File: src/rtl/dmem_bridge_if.sv
// Single-port data bus between the MEM-stage bridge (master) and the memory system (slave).
// Request/grant for the address phase; response-valid for the data and error phase.
interface dmem_bridge_if #(
  parameter int AW = 32
) ();
  logic          bus_req;
  logic          bus_we;
  logic [AW-1:0] bus_addr;
  logic [31:0]   bus_wdata;
  logic [3:0]    bus_be;
  logic          bus_gnt;
  logic          bus_rvalid;
  logic [31:0]   bus_rdata;
  logic          bus_err;

  modport master (
    output bus_req, bus_we, bus_addr, bus_wdata, bus_be,
    input  bus_gnt, bus_rvalid, bus_rdata, bus_err
  );

  modport slave (
    input  bus_req, bus_we, bus_addr, bus_wdata, bus_be,
    output bus_gnt, bus_rvalid, bus_rdata, bus_err
  );
endinterface

File: src/rtl/dmem_bridge.sv
// MEM-stage data-memory bridge: turns one pipeline load/store into one bus transaction,
// holds the pipeline until it completes, and presents the load word and fault status.
module dmem_bridge #(
  parameter int AW      = 32,
  parameter int TIMEOUT = 255
) (
  input  logic        clk,
  input  logic        reset,
  input  logic        mem_valid_m,
  input  logic        MemWriteM,
  input  logic [31:0] ALUResultM,
  input  logic [31:0] WriteDataM,
  input  logic [3:0]  byteEnable,
  input  logic        pipe_adv,
  output logic [31:0] RD_data,
  output logic        mem_stall,
  output logic        fault,
  dmem_bridge_if.master bus
);

  typedef enum logic [1:0] {IDLE, REQ, WAIT, DONE} state_t;

  localparam logic [15:0] TMO = 16'(TIMEOUT);

  state_t        r_state;
  logic [15:0]   r_cnt;
  logic          r_bus_req;
  logic          r_bus_we;
  logic [AW-1:0] r_bus_addr;
  logic [31:0]   r_bus_wdata;
  logic [3:0]    r_bus_be;
  logic [31:0]   r_rd_data;
  logic          r_fault;

  logic          w_skip;
  logic [15:0]   w_cnt_inc;
  logic          w_tmo;
  logic [AW-1:0] w_addr;

  assign w_skip    = MemWriteM & (byteEnable == 4'b0000);
  assign w_cnt_inc = r_cnt + 16'd1;
  assign w_tmo     = (w_cnt_inc == TMO);
  // Word-align first, then the size cast zero-extends or truncates to the bus width.
  assign w_addr    = AW'(ALUResultM & 32'hFFFF_FFFC);

  assign mem_stall = ((r_state == IDLE) & mem_valid_m & ~w_skip) |
                     (r_state == REQ) | (r_state == WAIT);

  always_ff @(posedge clk or negedge reset) begin
    if (!reset) begin
      r_state     <= IDLE;
      r_cnt       <= '0;
      r_bus_req   <= 1'b0;
      r_bus_we    <= 1'b0;
      r_bus_addr  <= '0;
      r_bus_wdata <= '0;
      r_bus_be    <= '0;
      r_rd_data   <= '0;
      r_fault     <= 1'b0;
    end else begin
      case (r_state)
        IDLE: begin
          if (mem_valid_m && !w_skip) begin
            r_bus_req   <= 1'b1;
            r_bus_we    <= MemWriteM;
            r_bus_addr  <= w_addr;
            r_bus_wdata <= WriteDataM;
            r_bus_be    <= MemWriteM ? byteEnable : 4'b1111;
            r_cnt       <= '0;
            r_state     <= REQ;
          end
        end
        REQ: begin
          // A grant arriving on the last allowed cycle still wins over the timeout.
          if (bus.bus_gnt) begin
            r_bus_req <= 1'b0;
            r_cnt     <= '0;
            r_state   <= WAIT;
          end else if (w_tmo) begin
            r_bus_req <= 1'b0;
            r_fault   <= 1'b1;
            r_state   <= DONE;
          end else begin
            r_cnt <= w_cnt_inc;
          end
        end
        WAIT: begin
          if (bus.bus_rvalid) begin
            if (!r_bus_we) r_rd_data <= bus.bus_rdata;
            r_fault <= bus.bus_err;
            r_state <= DONE;
          end else if (w_tmo) begin
            r_fault <= 1'b1;
            r_state <= DONE;
          end else begin
            r_cnt <= w_cnt_inc;
          end
        end
        DONE: begin
          // Waiting here while the pipeline is frozen keeps the access from re-issuing.
          if (pipe_adv) begin
            r_fault <= 1'b0;
            r_state <= IDLE;
          end
        end
        default: r_state <= IDLE;
      endcase
    end
  end

  assign bus.bus_req   = r_bus_req;
  assign bus.bus_we    = r_bus_we;
  assign bus.bus_addr  = r_bus_addr;
  assign bus.bus_wdata = r_bus_wdata;
  assign bus.bus_be    = r_bus_be;
  assign RD_data       = r_rd_data;
  assign fault         = r_fault;

endmodule

File: src/flat_wrapper.sv
// flat-port wrapper written by rule: the top's interface ports become plain ports
module dmem_bridge_flat 
#(
  parameter int AW      = 32,
  parameter int TIMEOUT = 255
)
  (clk, reset, mem_valid_m, MemWriteM, ALUResultM, WriteDataM, byteEnable, pipe_adv, RD_data, mem_stall, fault, bus_bus_req, bus_bus_we, bus_bus_addr, bus_bus_wdata, bus_bus_be, bus_bus_gnt, bus_bus_rvalid, bus_bus_rdata, bus_bus_err);
  dmem_bridge_if #(.AW(AW)) bus_i ();
  input  logic clk;
  input  logic reset;
  input  logic mem_valid_m;
  input  logic MemWriteM;
  input  logic [31:0] ALUResultM;
  input  logic [31:0] WriteDataM;
  input  logic [3:0] byteEnable;
  input  logic pipe_adv;
  output logic [31:0] RD_data;
  output logic mem_stall;
  output logic fault;
  output wire logic [$bits(bus_i.bus_req)-1:0] bus_bus_req;
  output wire logic [$bits(bus_i.bus_we)-1:0] bus_bus_we;
  output wire logic [$bits(bus_i.bus_addr)-1:0] bus_bus_addr;
  output wire logic [$bits(bus_i.bus_wdata)-1:0] bus_bus_wdata;
  output wire logic [$bits(bus_i.bus_be)-1:0] bus_bus_be;
  input wire logic [$bits(bus_i.bus_gnt)-1:0] bus_bus_gnt;
  input wire logic [$bits(bus_i.bus_rvalid)-1:0] bus_bus_rvalid;
  input wire logic [$bits(bus_i.bus_rdata)-1:0] bus_bus_rdata;
  input wire logic [$bits(bus_i.bus_err)-1:0] bus_bus_err;
  assign bus_bus_req = bus_i.bus_req;
  assign bus_bus_we = bus_i.bus_we;
  assign bus_bus_addr = bus_i.bus_addr;
  assign bus_bus_wdata = bus_i.bus_wdata;
  assign bus_bus_be = bus_i.bus_be;
  assign bus_i.bus_gnt = bus_bus_gnt;
  assign bus_i.bus_rvalid = bus_bus_rvalid;
  assign bus_i.bus_rdata = bus_bus_rdata;
  assign bus_i.bus_err = bus_bus_err;
  dmem_bridge #(.AW(AW), .TIMEOUT(TIMEOUT)) u_core (.clk(clk), .reset(reset), .mem_valid_m(mem_valid_m), .MemWriteM(MemWriteM), .ALUResultM(ALUResultM), .WriteDataM(WriteDataM), .byteEnable(byteEnable), .pipe_adv(pipe_adv), .RD_data(RD_data), .mem_stall(mem_stall), .fault(fault), .bus(bus_i));
endmodule
File: config.mk
export PLATFORM = ihp-sg13g2
export DESIGN_NAME = dmem_bridge_flat
export DESIGN_NICKNAME = d
export VERILOG_FILES = /design/src/rtl/dmem_bridge_if.sv /design/src/rtl/dmem_bridge.sv /design/src/flat_wrapper.sv
export SDC_FILE = /design/constraint.sdc
export NUM_CORES = 1
export LEC_CHECK = 0
export ABC_AREA = 1
export BUFFER_PORTS_ARGS = -buffer_cell sg13g2_buf_2
export CORE_ASPECT_RATIO = 2
export CORE_MARGIN = 20
export CORE_UTILIZATION = 45
export DETAILED_ROUTE_END_ITERATION = 6
export GPL_TIMING_DRIVEN = 0
export PLACE_DENSITY = 0.83
export SLEW_MARGIN = 20
export SYNTH_ARGS = -nofsm -noshare
export SYNTH_HDL_FRONTEND = slang
export SYNTH_SLANG_ARGS = --single-unit
File: constraint.sdc
create_clock -name clk -period 2.6 [get_ports clk]
set_clock_uncertainty 0.2 [all_clocks]
set_input_delay 0.52 -clock clk [delete_from_list [all_inputs] [get_ports clk]]
set_output_delay 0.52 -clock clk [all_outputs]
set_load 0.005 [all_outputs]
==> results.toml, run 1 <==
[outcome]
outcome = "finished with violations"
violations = "max-fanout violations"

[routing]
wl_per_cell_um = 32.9
finalWirelength_um = 22100
postRouteAntennaNets = 0
vias = 3916
drtIter0Drc = 254
dr.pass1.iters = 4
drc_errors = 0
vias_per_cell = 5.83

[floorplan]
core-area_sq_um = 19200
initial_core_util_pct = 46.5
rows = 51
ios = 212
die_area_sq_um = 33400
well_tap_count = 0
die_x_um = 140
die_h_um = 239

[placed_design]
place_ws_ns = 0.269
portBuffers = 207
place_congestion = 0.585
place_hpwl_um = 17000
placed_cells = 613

[sta]
setup_tns_ns = 0
fmax_mhz = 493
drv_fanout = 1
setup_violations = 0
worst_pin_slew_ns = 0.326
slew_violations = 0
fin_crit_ns = 2.03
relSlewSlack_pct = 87.0
setup_ws_ns = 0.574
rsz0062_at_grt = "false"
timing.final.crit_share_pct = 77.9
hold_violations = 0

[setup_path]
crit_family = "simple AND/OR/NAND/NOR gates"
crit_type = "in -> out"
critPathCaptureType = "output pin"
cp.arrival_ns = 1.31
cp_max_fo = 2
worst_setup_path_start_kind = "input port"
cpMostUsedCell = "buf_2"
crit_chain = "buf_2 -> inv_1 -> nor2_1 -> nand3_1 -> o21ai_1 -> nand2_1 -> a21o_1 -> buf_2"
slowest_stage = "a21o_1"
slowest_delay_ns = 0.15
path_buf_inv = 3
cp.required_ns = 1.88

[cts]
cts_hold_buf = 0
cts_sinks = 119
root_buffer = "buf_8"
clk_latency_ns = 0.36
cts_resized = 0
path_clk_slew_ns = 0.02
cts_tree = "built"
cts_setup_buffers = 0
htreeDepth = 5
cts_made_buffers = 49
cts_max_path_buffers = 3

[grt]
grt.total_usage_pct = 8.95
grt_overflow = 0
grt_pass1_wl_um = 32200
grt_max_degree = 17
antenna_found_initial = 0
grt_pass1_vias = 4068

[layout]
fill_cells = 853
multi_input_area_sq_um = 2800
fin_nets = 773
seqCellArea_sq_um = 5830
diodes = 0
drive_above_1_share_pct = 40.6
stdcell_count = 672
area_delta_synth_final_pct = 41.1

[min_path]
hold_class = "reg -> reg"

[synthesis]
synthCells = 375
ys_seq_area_share_pct = 65.4
avgSynthCellArea_sq_um = 23.8
synth_area_sq_um = 8910
ys_ff_latch = 119
synth_warnings = 1
yosysUniqueCellTypes = 26

[power_and_ir_drop]
ir_drop_mv = 4.64
powerDensity_nw_per_um2 = 648
p_leak_nw = 532

[job]
cap_violations = 0
where the power goes:
part	switching, mW	internal [mW]
combinational	0.730	1.00
clock	0.714	1.83
sequential	0.288	3.59
total	1.73	6.42
metal layers:
layer | wire [um] | GRT usage, %
Metal2 | 12600 | 24.9
Metal3 | 8950 | 12.4
Metal4 | 521 | 0
Metal5 | 0 | 0
cells in the final DEF (no fill, tap or decap), types with 3 or more instances in the layout:
| cell | n |
|---|---|
| a21oi_1 | 7 |
| a22oi_1 | 4 |
| buf_1 | 46 |
| buf_16 | 16 |
| buf_2 | 207 |
| buf_8 | 33 |
| dfrbpq_1 | 119 |
| inv_1 | 40 |
| mux2_1 | 94 |
| nand2_1 | 27 |
| nand2_2 | 8 |
| nand3_1 | 10 |
| nor2_1 | 11 |
| nor2_2 | 4 |
| nor3_2 | 3 |
| o21ai_1 | 19 |
| xnor2_1 | 6 |
metrics by stage:
stage / utilization [%] / hold WS, ns / power (mW) / cell area [sq um]
5_1_grt: 65.7 / 0.112 / 8.46 / 12600
6_report: 65.7 / 0.0953 / 8.15 / 12600
3_5_place_dp: 57.5 / 0.0869 / 5.60 / 11000
2_1_floorplan: - / 0.0762 / 4.63 / 8920
3_3_place_gp: 56.4 / 0.0823 / 5.51 / 10800
4_1_cts: 65.6 / 0.0985 / 8.19 / 12600
path summary, 6_finish.rpt:
check | startpoint | to | slack, ns | depth (start not counted)
max | MemWriteM | mem_stall | 0.57 | 8
max reg2reg | u_core.r_cnt[0]$_DFFE_PN0P_ | u_core.bus.bus_req$_DFFE_PN0P_ | 0.60 | 17
min | u_core.bus.bus_req$_DFFE_PN0P_ | u_core.bus.bus_req$_DFFE_PN0P_ | 0.1 | 2
min reg2reg | u_core.bus.bus_req$_DFFE_PN0P_ | u_core.bus.bus_req$_DFFE_PN0P_ | 0.1 | 2
min in group asynchronous | reset | u_core.bus.bus_addr[26]$_DFFE_PN0P_ | 0.30 | 2
max in group asynchronous | reset | u_core.bus.bus_wdata[11]$_DFFE_PN0P_ | 1.18 | 5
final cells by class:
class | instances | area share, %
buffer | 15 | 0.866
clock buffer | 49 | 12.0
clock inverter | 9 | 0.389
inverter | 31 | 1.34
multi-input combinational | 209 | 22.3
sequential | 119 | 46.4
tie | 2 | 0.115
timing repair buffer | 238 | 16.7
cells in the mapped netlist:
| cell type | n | area (sq um) |
|---|---|---|
| nand3b_1 | 1 | 12.7 |
| dfrbpq_1 | 119 | 5830 |
| nor3_2 | 3 | 49.0 |
| nand2b_2 | 1 | 14.5 |
| nand2_1 | 27 | 196 |
| nand2b_1 | 2 | 18.1 |
| nor2b_1 | 1 | 9.07 |
| a22oi_1 | 4 | 43.4 |
| nand4_1 | 2 | 21.8 |
| tielo | 1 | 7.26 |
| a21oi_2 | 1 | 14.5 |
| xnor2_1 | 6 | 87.1 |
| a21o_1 | 2 | 25.4 |
| buf_1 | 15 | 109 |
| xor2_1 | 1 | 14.5 |
| and2_1 | 2 | 18.1 |
| nand3_1 | 10 | 90.7 |
| mux2_1 | 94 | 1710 |
| a21oi_1 | 7 | 63.5 |
| nor2_1 | 11 | 79.8 |
| nor2_2 | 4 | 43.5 |
| nor3_1 | 2 | 18.1 |
| a221oi_1 | 1 | 14.5 |
| inv_1 | 31 | 169 |
| nand2_2 | 8 | 87.1 |
| o21ai_1 | 19 | 172 |
flip-flops by register name, indices dropped and copies added, names as in the netlist:
name and cells:
u_core.bus.bus_wdata 32, u_core.bus.bus_req 1, u_core.bus.bus_we 1, u_core.bus.bus_be 4
u_core.RD_data 32, u_core.bus.bus_addr 30, u_core.fault 1, u_core.r_cnt 16
u_core.r_state 2
worst reg2reg max path, stage by stage, from the launching register on:
cell	delay, ns
dfrbpq_1	0.22
nand2_2	0.11
nor2_2	0.11
nand3_1	0.18
nor3_2	0.15
nand3_1	0.16
nand2_1	0.09
nand2_1	0.07
nor2_1	0.07
nand2_1	0.06
nor2_1	0.06
nand2_1	0.07
nor2_2	0.07
nand2_2	0.08
nand2_2	0.05
nand2b_2	0.06
nand2_2	0.04
nand2_2	0.03
logic make-up (layout without fill, tap and decap cells):
family | after synthesis | in the layout | synth area share [%]
buffers and inverters | 46 | 342 | 3.11
DFF | 119 | 119 | 65.4
AOI/OAI and AO/OA | 34 | 34 | 3.74
xor gates and xnor gates | 7 | 7 | 1.14
muxes | 94 | 94 | 19.1
other | 1 | 2 | 0.0814
and+or+nand+nor | 74 | 74 | 7.39
(Power assumes the default switching activity.)
==> run 2, diff against run 1 <==
Settings changed: PLACE_DENSITY 0.83 to 0.86.
Clock period 2.6 ns to 1.8 ns, I/O delays scaled along.
==> results.toml, run 2 (synthesized netlist as in run 1, its figures left out) <==
[outcome]
outcome = "finished with violations"
violations = "max-fanout violations, negative setup slack"

[layout]
layout_common_cells = "buf_2, dfrbpq_1, mux2_1"
diodes = 0
final_common_cell = "buf_2"
fill_cells = 677
design_area_sq_um = 14400
fin_nets = 892
area_delta_synth_final_pct = 61.4
multi_input_area_sq_um = 2840
drive_above_1_share_pct = 38.3
utilization_pct = 75.1
seqCellArea_sq_um = 5840

[cts]
root_buffer = "buf_8"
cts_tree = "built"
cts_max_path_buffers = 3
path_clk_slew_ns = 0.02
cts_made_buffers = 49
cts_sinks = 119
htreeDepth = 5
clk_latency_ns = 0.37

[power_and_ir_drop]
ir_drop_mv = 6.59
p_leak_nw = 466
powerDensity_nw_per_um2 = 862

[placed_design]
place_hpwl_um = 17400
place_congestion = 0.597
place_ws_ns = -0.391
post_dp_cell_area_sq_um = 11000
portBuffers = 207

[sta]
fin_crit_ns = 2.07
setup_violations = 32
hold_violations = 0
setup_ws_ns = -0.270
slew_violations = 0
drv_fanout = 1
worst_pin_slew_ns = 0.292
rsz0062_at_grt = "true"
timing.final.crit_share_pct = 115
fmax_mhz = 483
relSlewSlack_pct = 88.3

[floorplan]
ios = 212
rows = 51
die_h_um = 239
well_tap_count = 0
initial_core_util_pct = 46.5
die_x_um = 140
die_area_sq_um = 33400
core-area_sq_um = 19200

[setup_path]
cp.arrival_ns = 2.11
worst_setup_path_start_kind = "flip-flop"
critPathCaptureType = "flip-flop"
r2r_slack_ns = -0.27
crit_type = "reg -> reg"
r2r-end = "u_core.r_cnt[0]$_DFFE_PN0P_"
reg2regPathDepth = 14
r2r_start = "u_core.r_cnt[0]$_DFFE_PN0P_"
cp_max_fo = 3
cp.required_ns = 1.84

[min_path]
min_to = "u_core.bus.bus_wdata[15]$_DFFE_PN0P_"
hold_class = "in -> reg"
hold_depth = 2
min_from = "WriteDataM[15]"

[routing]
dr.pass1.iters = 5
drtIter0Drc = 377
vias_per_cell = 6.29
metal3_length_um = 11400
vias = 4977
finalWirelength_um = 30800
wl_metal4_um = 3040
wl_metal2_um = 16400
postRouteAntennaNets = 0
drc_errors = 0
wl_per_cell_um = 39.0

[grt]
grt_max_degree = 17
grt_pass1_wl_um = 41600
antenna_found_initial = 0
grt.total_usage_pct = 11.7
grt_overflow = 0
grt_pass1_vias = 4813

[job]
cap_violations = 0
## run 2: critical path, stage by stage (launching register included)
cell	delay, ns
dfrbpq_2	0.20
nand2_2	0.09
nor3_2	0.10
nand3_1	0.16
nor3_2	0.13
nand4_1	0.12
buf_2	0.12
nor2_2	0.09
nand2_2	0.08
nor2_2	0.08
xnor2_1	0.20
nand2_2	0.14
buf_1	0.11
nand3_1	0.04
o21ai_1	0.08
## run 2: timing repair
action                     4_1_cts  5_1_grt
hold endpoints to repair        91        2
gates resized for setup         14       19
pin swaps                        7       14
setup endpoints to repair       38       75
setup buffers                   12       14
cloned                           0        0
hold buffers                    91        2
## run 2: cell type report
class                           count  area share, %
Multi-Input combinational cell    209           19.7
Buffer                             15          0.820
Tie cell                            2          0.101
Inverter                           31           1.20
Sequential cell                   119           40.6
Timing Repair Buffer              357           26.8
Clock inverter                      9          0.341
Clock buffer                       49           10.5
## run 2: worst max-delay path by stage
stage	start	endpoint	slack (ns)	cells past startpoint
2_1_floorplan	u_core.r_cnt[0]$_DFFE_PN0P_	u_core.bus.bus_req$_DFFE_PN0P_	0.10	14
3_3_place_gp	reset	u_core.bus.bus_addr[21]$_DFFE_PN0P_	-0.43	1
3_5_place_dp	MemWriteM	u_core.bus.bus_wdata[11]$_DFFE_PN0P_	-0.39	11
4_1_cts	u_core.r_cnt[3]$_DFFE_PN0P_	u_core.bus.bus_req$_DFFE_PN0P_	-0.06	16
5_1_grt	u_core.r_cnt[0]$_DFFE_PN0P_	u_core.r_cnt[0]$_DFFE_PN0P_	-0.40	14
6_report	u_core.r_cnt[0]$_DFFE_PN0P_	u_core.r_cnt[0]$_DFFE_PN0P_	-0.27	14
## run 2: power breakdown
| part | internal [mW] | switching [mW] |
|---|---|---|
| clock | 2.64 | 1.13 |
| combinational | 1.63 | 1.31 |
| sequential | 5.19 | 0.510 |
| total | 9.46 | 2.95 |
## run 2: per-stage QoR
stage | total power, mW | setup TNS, ns | std cells | hold WS [ns]
2_1_floorplan | 6.68 | 0 | 376 | 0.0762
3_3_place_gp | 7.95 | -53.39 | 583 | 0.0803
3_5_place_dp | 8.10 | -18.11 | 614 | 0.0838
4_1_cts | 12.0 | -0.215 | 775 | 0.000702
5_1_grt | 12.8 | -5.33 | 791 | -0.0157
6_report | 12.4 | -2.11 | 791 | 0.00723
## run 2: per-layer routing
layer / GRT usage, % / share of wire [%] / vias up
Metal5: 0 / 0.032 / -
Metal4: 1.54 / 9.8 / 6
Metal3: 14.8 / 37 / 356
Metal2: 33.0 / 53 / 2406
Metal1: - / - / 2209
==> run 3, diff against run 2 <==
Settings changed: MAX_ROUTING_LAYER set to Metal4, PLACE_DENSITY 0.86 to 0.81.
Clock period 1.8 ns to 1.7 ns, I/O delays scaled along.
==> results.toml, run 3 (synthesized netlist as in run 1, its figures left out) <==
[floorplan]
core-area_sq_um = 19200
well_tap_count = 0
ios = 212
die_x_um = 140
die_area_sq_um = 33400
rows = 51
initial_core_util_pct = 46.5
die_h_um = 239

[cts]
cts_made_buffers = 49
clk_latency_ns = 0.36
cts_sinks = 119
htreeDepth = 5
path_clk_slew_ns = 0.02
root_buffer = "buf_8"
cts_max_path_buffers = 3
cts_tree = "built"

[placed_design]
place_congestion = 0.757
post_dp_cell_area_sq_um = 11000
place_hpwl_um = 17100
placed_cells = 613
portBuffers = 207

[layout]
design_area_sq_um = 14700
fill_cells = 670
stdcell_count = 830
drive_above_1_share_pct = 37.0
multi_input_area_sq_um = 2840
seqCellArea_sq_um = 5840
area_delta_synth_final_pct = 65.2
fin_nets = 931
layout_common_cells = "buf_2, dfrbpq_1, dlygate4sd3_1"
diodes = 0
final_common_cell = "buf_2"

[grt]
grt_max_degree = 17
metal2_usage_pct = 30.3
grt_pass1_vias = 4820
grt.total_usage_pct = 15.0
grt_use_metal3_pct = 14.4
grt_pass1_wl_um = 38900
antenna_found_initial = 0
grtUsagemetal4_pct = 0.441
busiest_layer = "Metal2"
grt_overflow = 0

[sta]
fin_crit_ns = 1.95
worst_pin_slew_ns = 0.322
rsz0062_at_grt = "true"
fmax_mhz = 512
setup_violations = 8
setup_ws_ns = -0.253
timing.final.crit_share_pct = 115
drv_fanout = 1
slew_violations = 0
relSlewSlack_pct = 87.2
hold_violations = 0

[setup_path]
critPathCaptureType = "flip-flop"
cp.required_ns = 1.74
slowest_delay_ns = 0.20
crit_chain = "nand2_2 -> buf_2 -> nor2_2 -> nand3_1 -> nor3_2 -> nand3_1 -> xnor2_1 -> nor2_1 -> nand2_1 -> nor2_1 -> nand2_1 -> nor2_2 -> nand2_2 -> nand2_2 -> nand2b_2 -> nand2_2 -> nand2_2"
crit_type = "reg -> reg"
cp_max_fo = 3
slowest_stage = "dfrbpq_2"
cp.arrival_ns = 1.99
cpMostUsedCell = "nand2_2"
worst_setup_path_start_kind = "flip-flop"

[routing]
vias_per_cell = 5.51
postRouteAntennaNets = 0
drtIter0Drc = 267
finalWirelength_um = 26300
wl_per_cell_um = 31.6
dr.pass1.iters = 4
drc_errors = 0
vias = 4570

[outcome]
violations = "max-fanout violations, negative setup slack"
outcome = "finished with violations"

[power_and_ir_drop]
p_leak_nw = 448
powerDensity_nw_per_um2 = 870
ir_drop_mv = 7.81

[min_path]
hold_class = "in -> reg"

[job]
cap_violations = 0
## run 3: changes by cell type in the layout (fill, tap and decap cells not counted), sizes merged
cell | previous run | this run
dlygate4sd3 | 93 | 97
buf | 328 | 363
## run 3: power breakdown
part	internal (mW)	switching, mW
logic	1.72	1.21
clock network	2.80	1.12
registers	5.49	0.465
## run 3: worst paths after layout
| path | endpoint | from | slack (ns) | cells past startpoint |
|---|---|---|---|---|
| max | u_core.bus.bus_req$_DFFE_PN0P_ | u_core.r_cnt[0]$_DFFE_PN0P_ | -0.25 | 17 |
| max in group asynchronous | u_core.RD_data[20]$_DFFE_PN0P_ | reset | 0.53 | 4 |
| max reg2reg | u_core.bus.bus_req$_DFFE_PN0P_ | u_core.r_cnt[0]$_DFFE_PN0P_ | -0.25 | 17 |
| min | u_core.r_state[0]$_DFFE_PN0P_ | pipe_adv | 0.02 | 3 |
| min reg2reg | u_core.bus.bus_req$_DFFE_PN0P_ | u_core.bus.bus_req$_DFFE_PN0P_ | 0.09 | 2 |
| min in group asynchronous | u_core.r_cnt[6]$_DFFE_PN0P_ | reset | 0.16 | 2 |
## run 3: worst max-delay path: cells and delay by family (launching register included)
family,cells,cell delay [ns]
and+or+nand+nor,15,1.20
DFF,1,0.20
xor gates and xnor gates,1,0.14
buffers and inverters,1,0.10
## run 3: metal layers
layer | share of wire [%] | wire (um)
Metal4 | 3.6 | 941
Metal3 | 40 | 10400
Metal2 | 57 | 14900
Metal5 | 0 | 0
## run 3: what timing repair did
action / CTS / global route
setup endpoints to repair: 74 / 75
setup buffers: 63 / 21
pin swaps: 14 / 25
resized for setup: 19 / 21
hold endpoints to repair: 97 / 0
gates cloned: 0 / 0
hold buffers: 97 / 0
## run 3: area by class of cell
type	count	share of cell area, %
clock buffer	49	10.2
timing repair buffer	396	28.4
inverter	31	1.20
clock inverter	9	0.333
buffer	15	0.801
multi-input combinational	209	19.3
tie	2	0.0986
sequential	119	39.6
## run 3: per-stage QoR
step	power, mW	setup WS, ns	util (%)	setup TNS [ns]	hold WS, ns
6_report	12.8	-0.253	76.9	-1.59	0.0167
2_1_floorplan	7.07	0.00388	-	0	0.0762
4_1_cts	12.7	-0.221	76.4	-1.52	0.00244
3_5_place_dp	8.58	-0.532	57.5	-31.31	0.0874
5_1_grt	13.3	-0.376	76.9	-2.60	0.00636
3_3_place_gp	8.42	-0.509	56.4	-74.99	0.0794
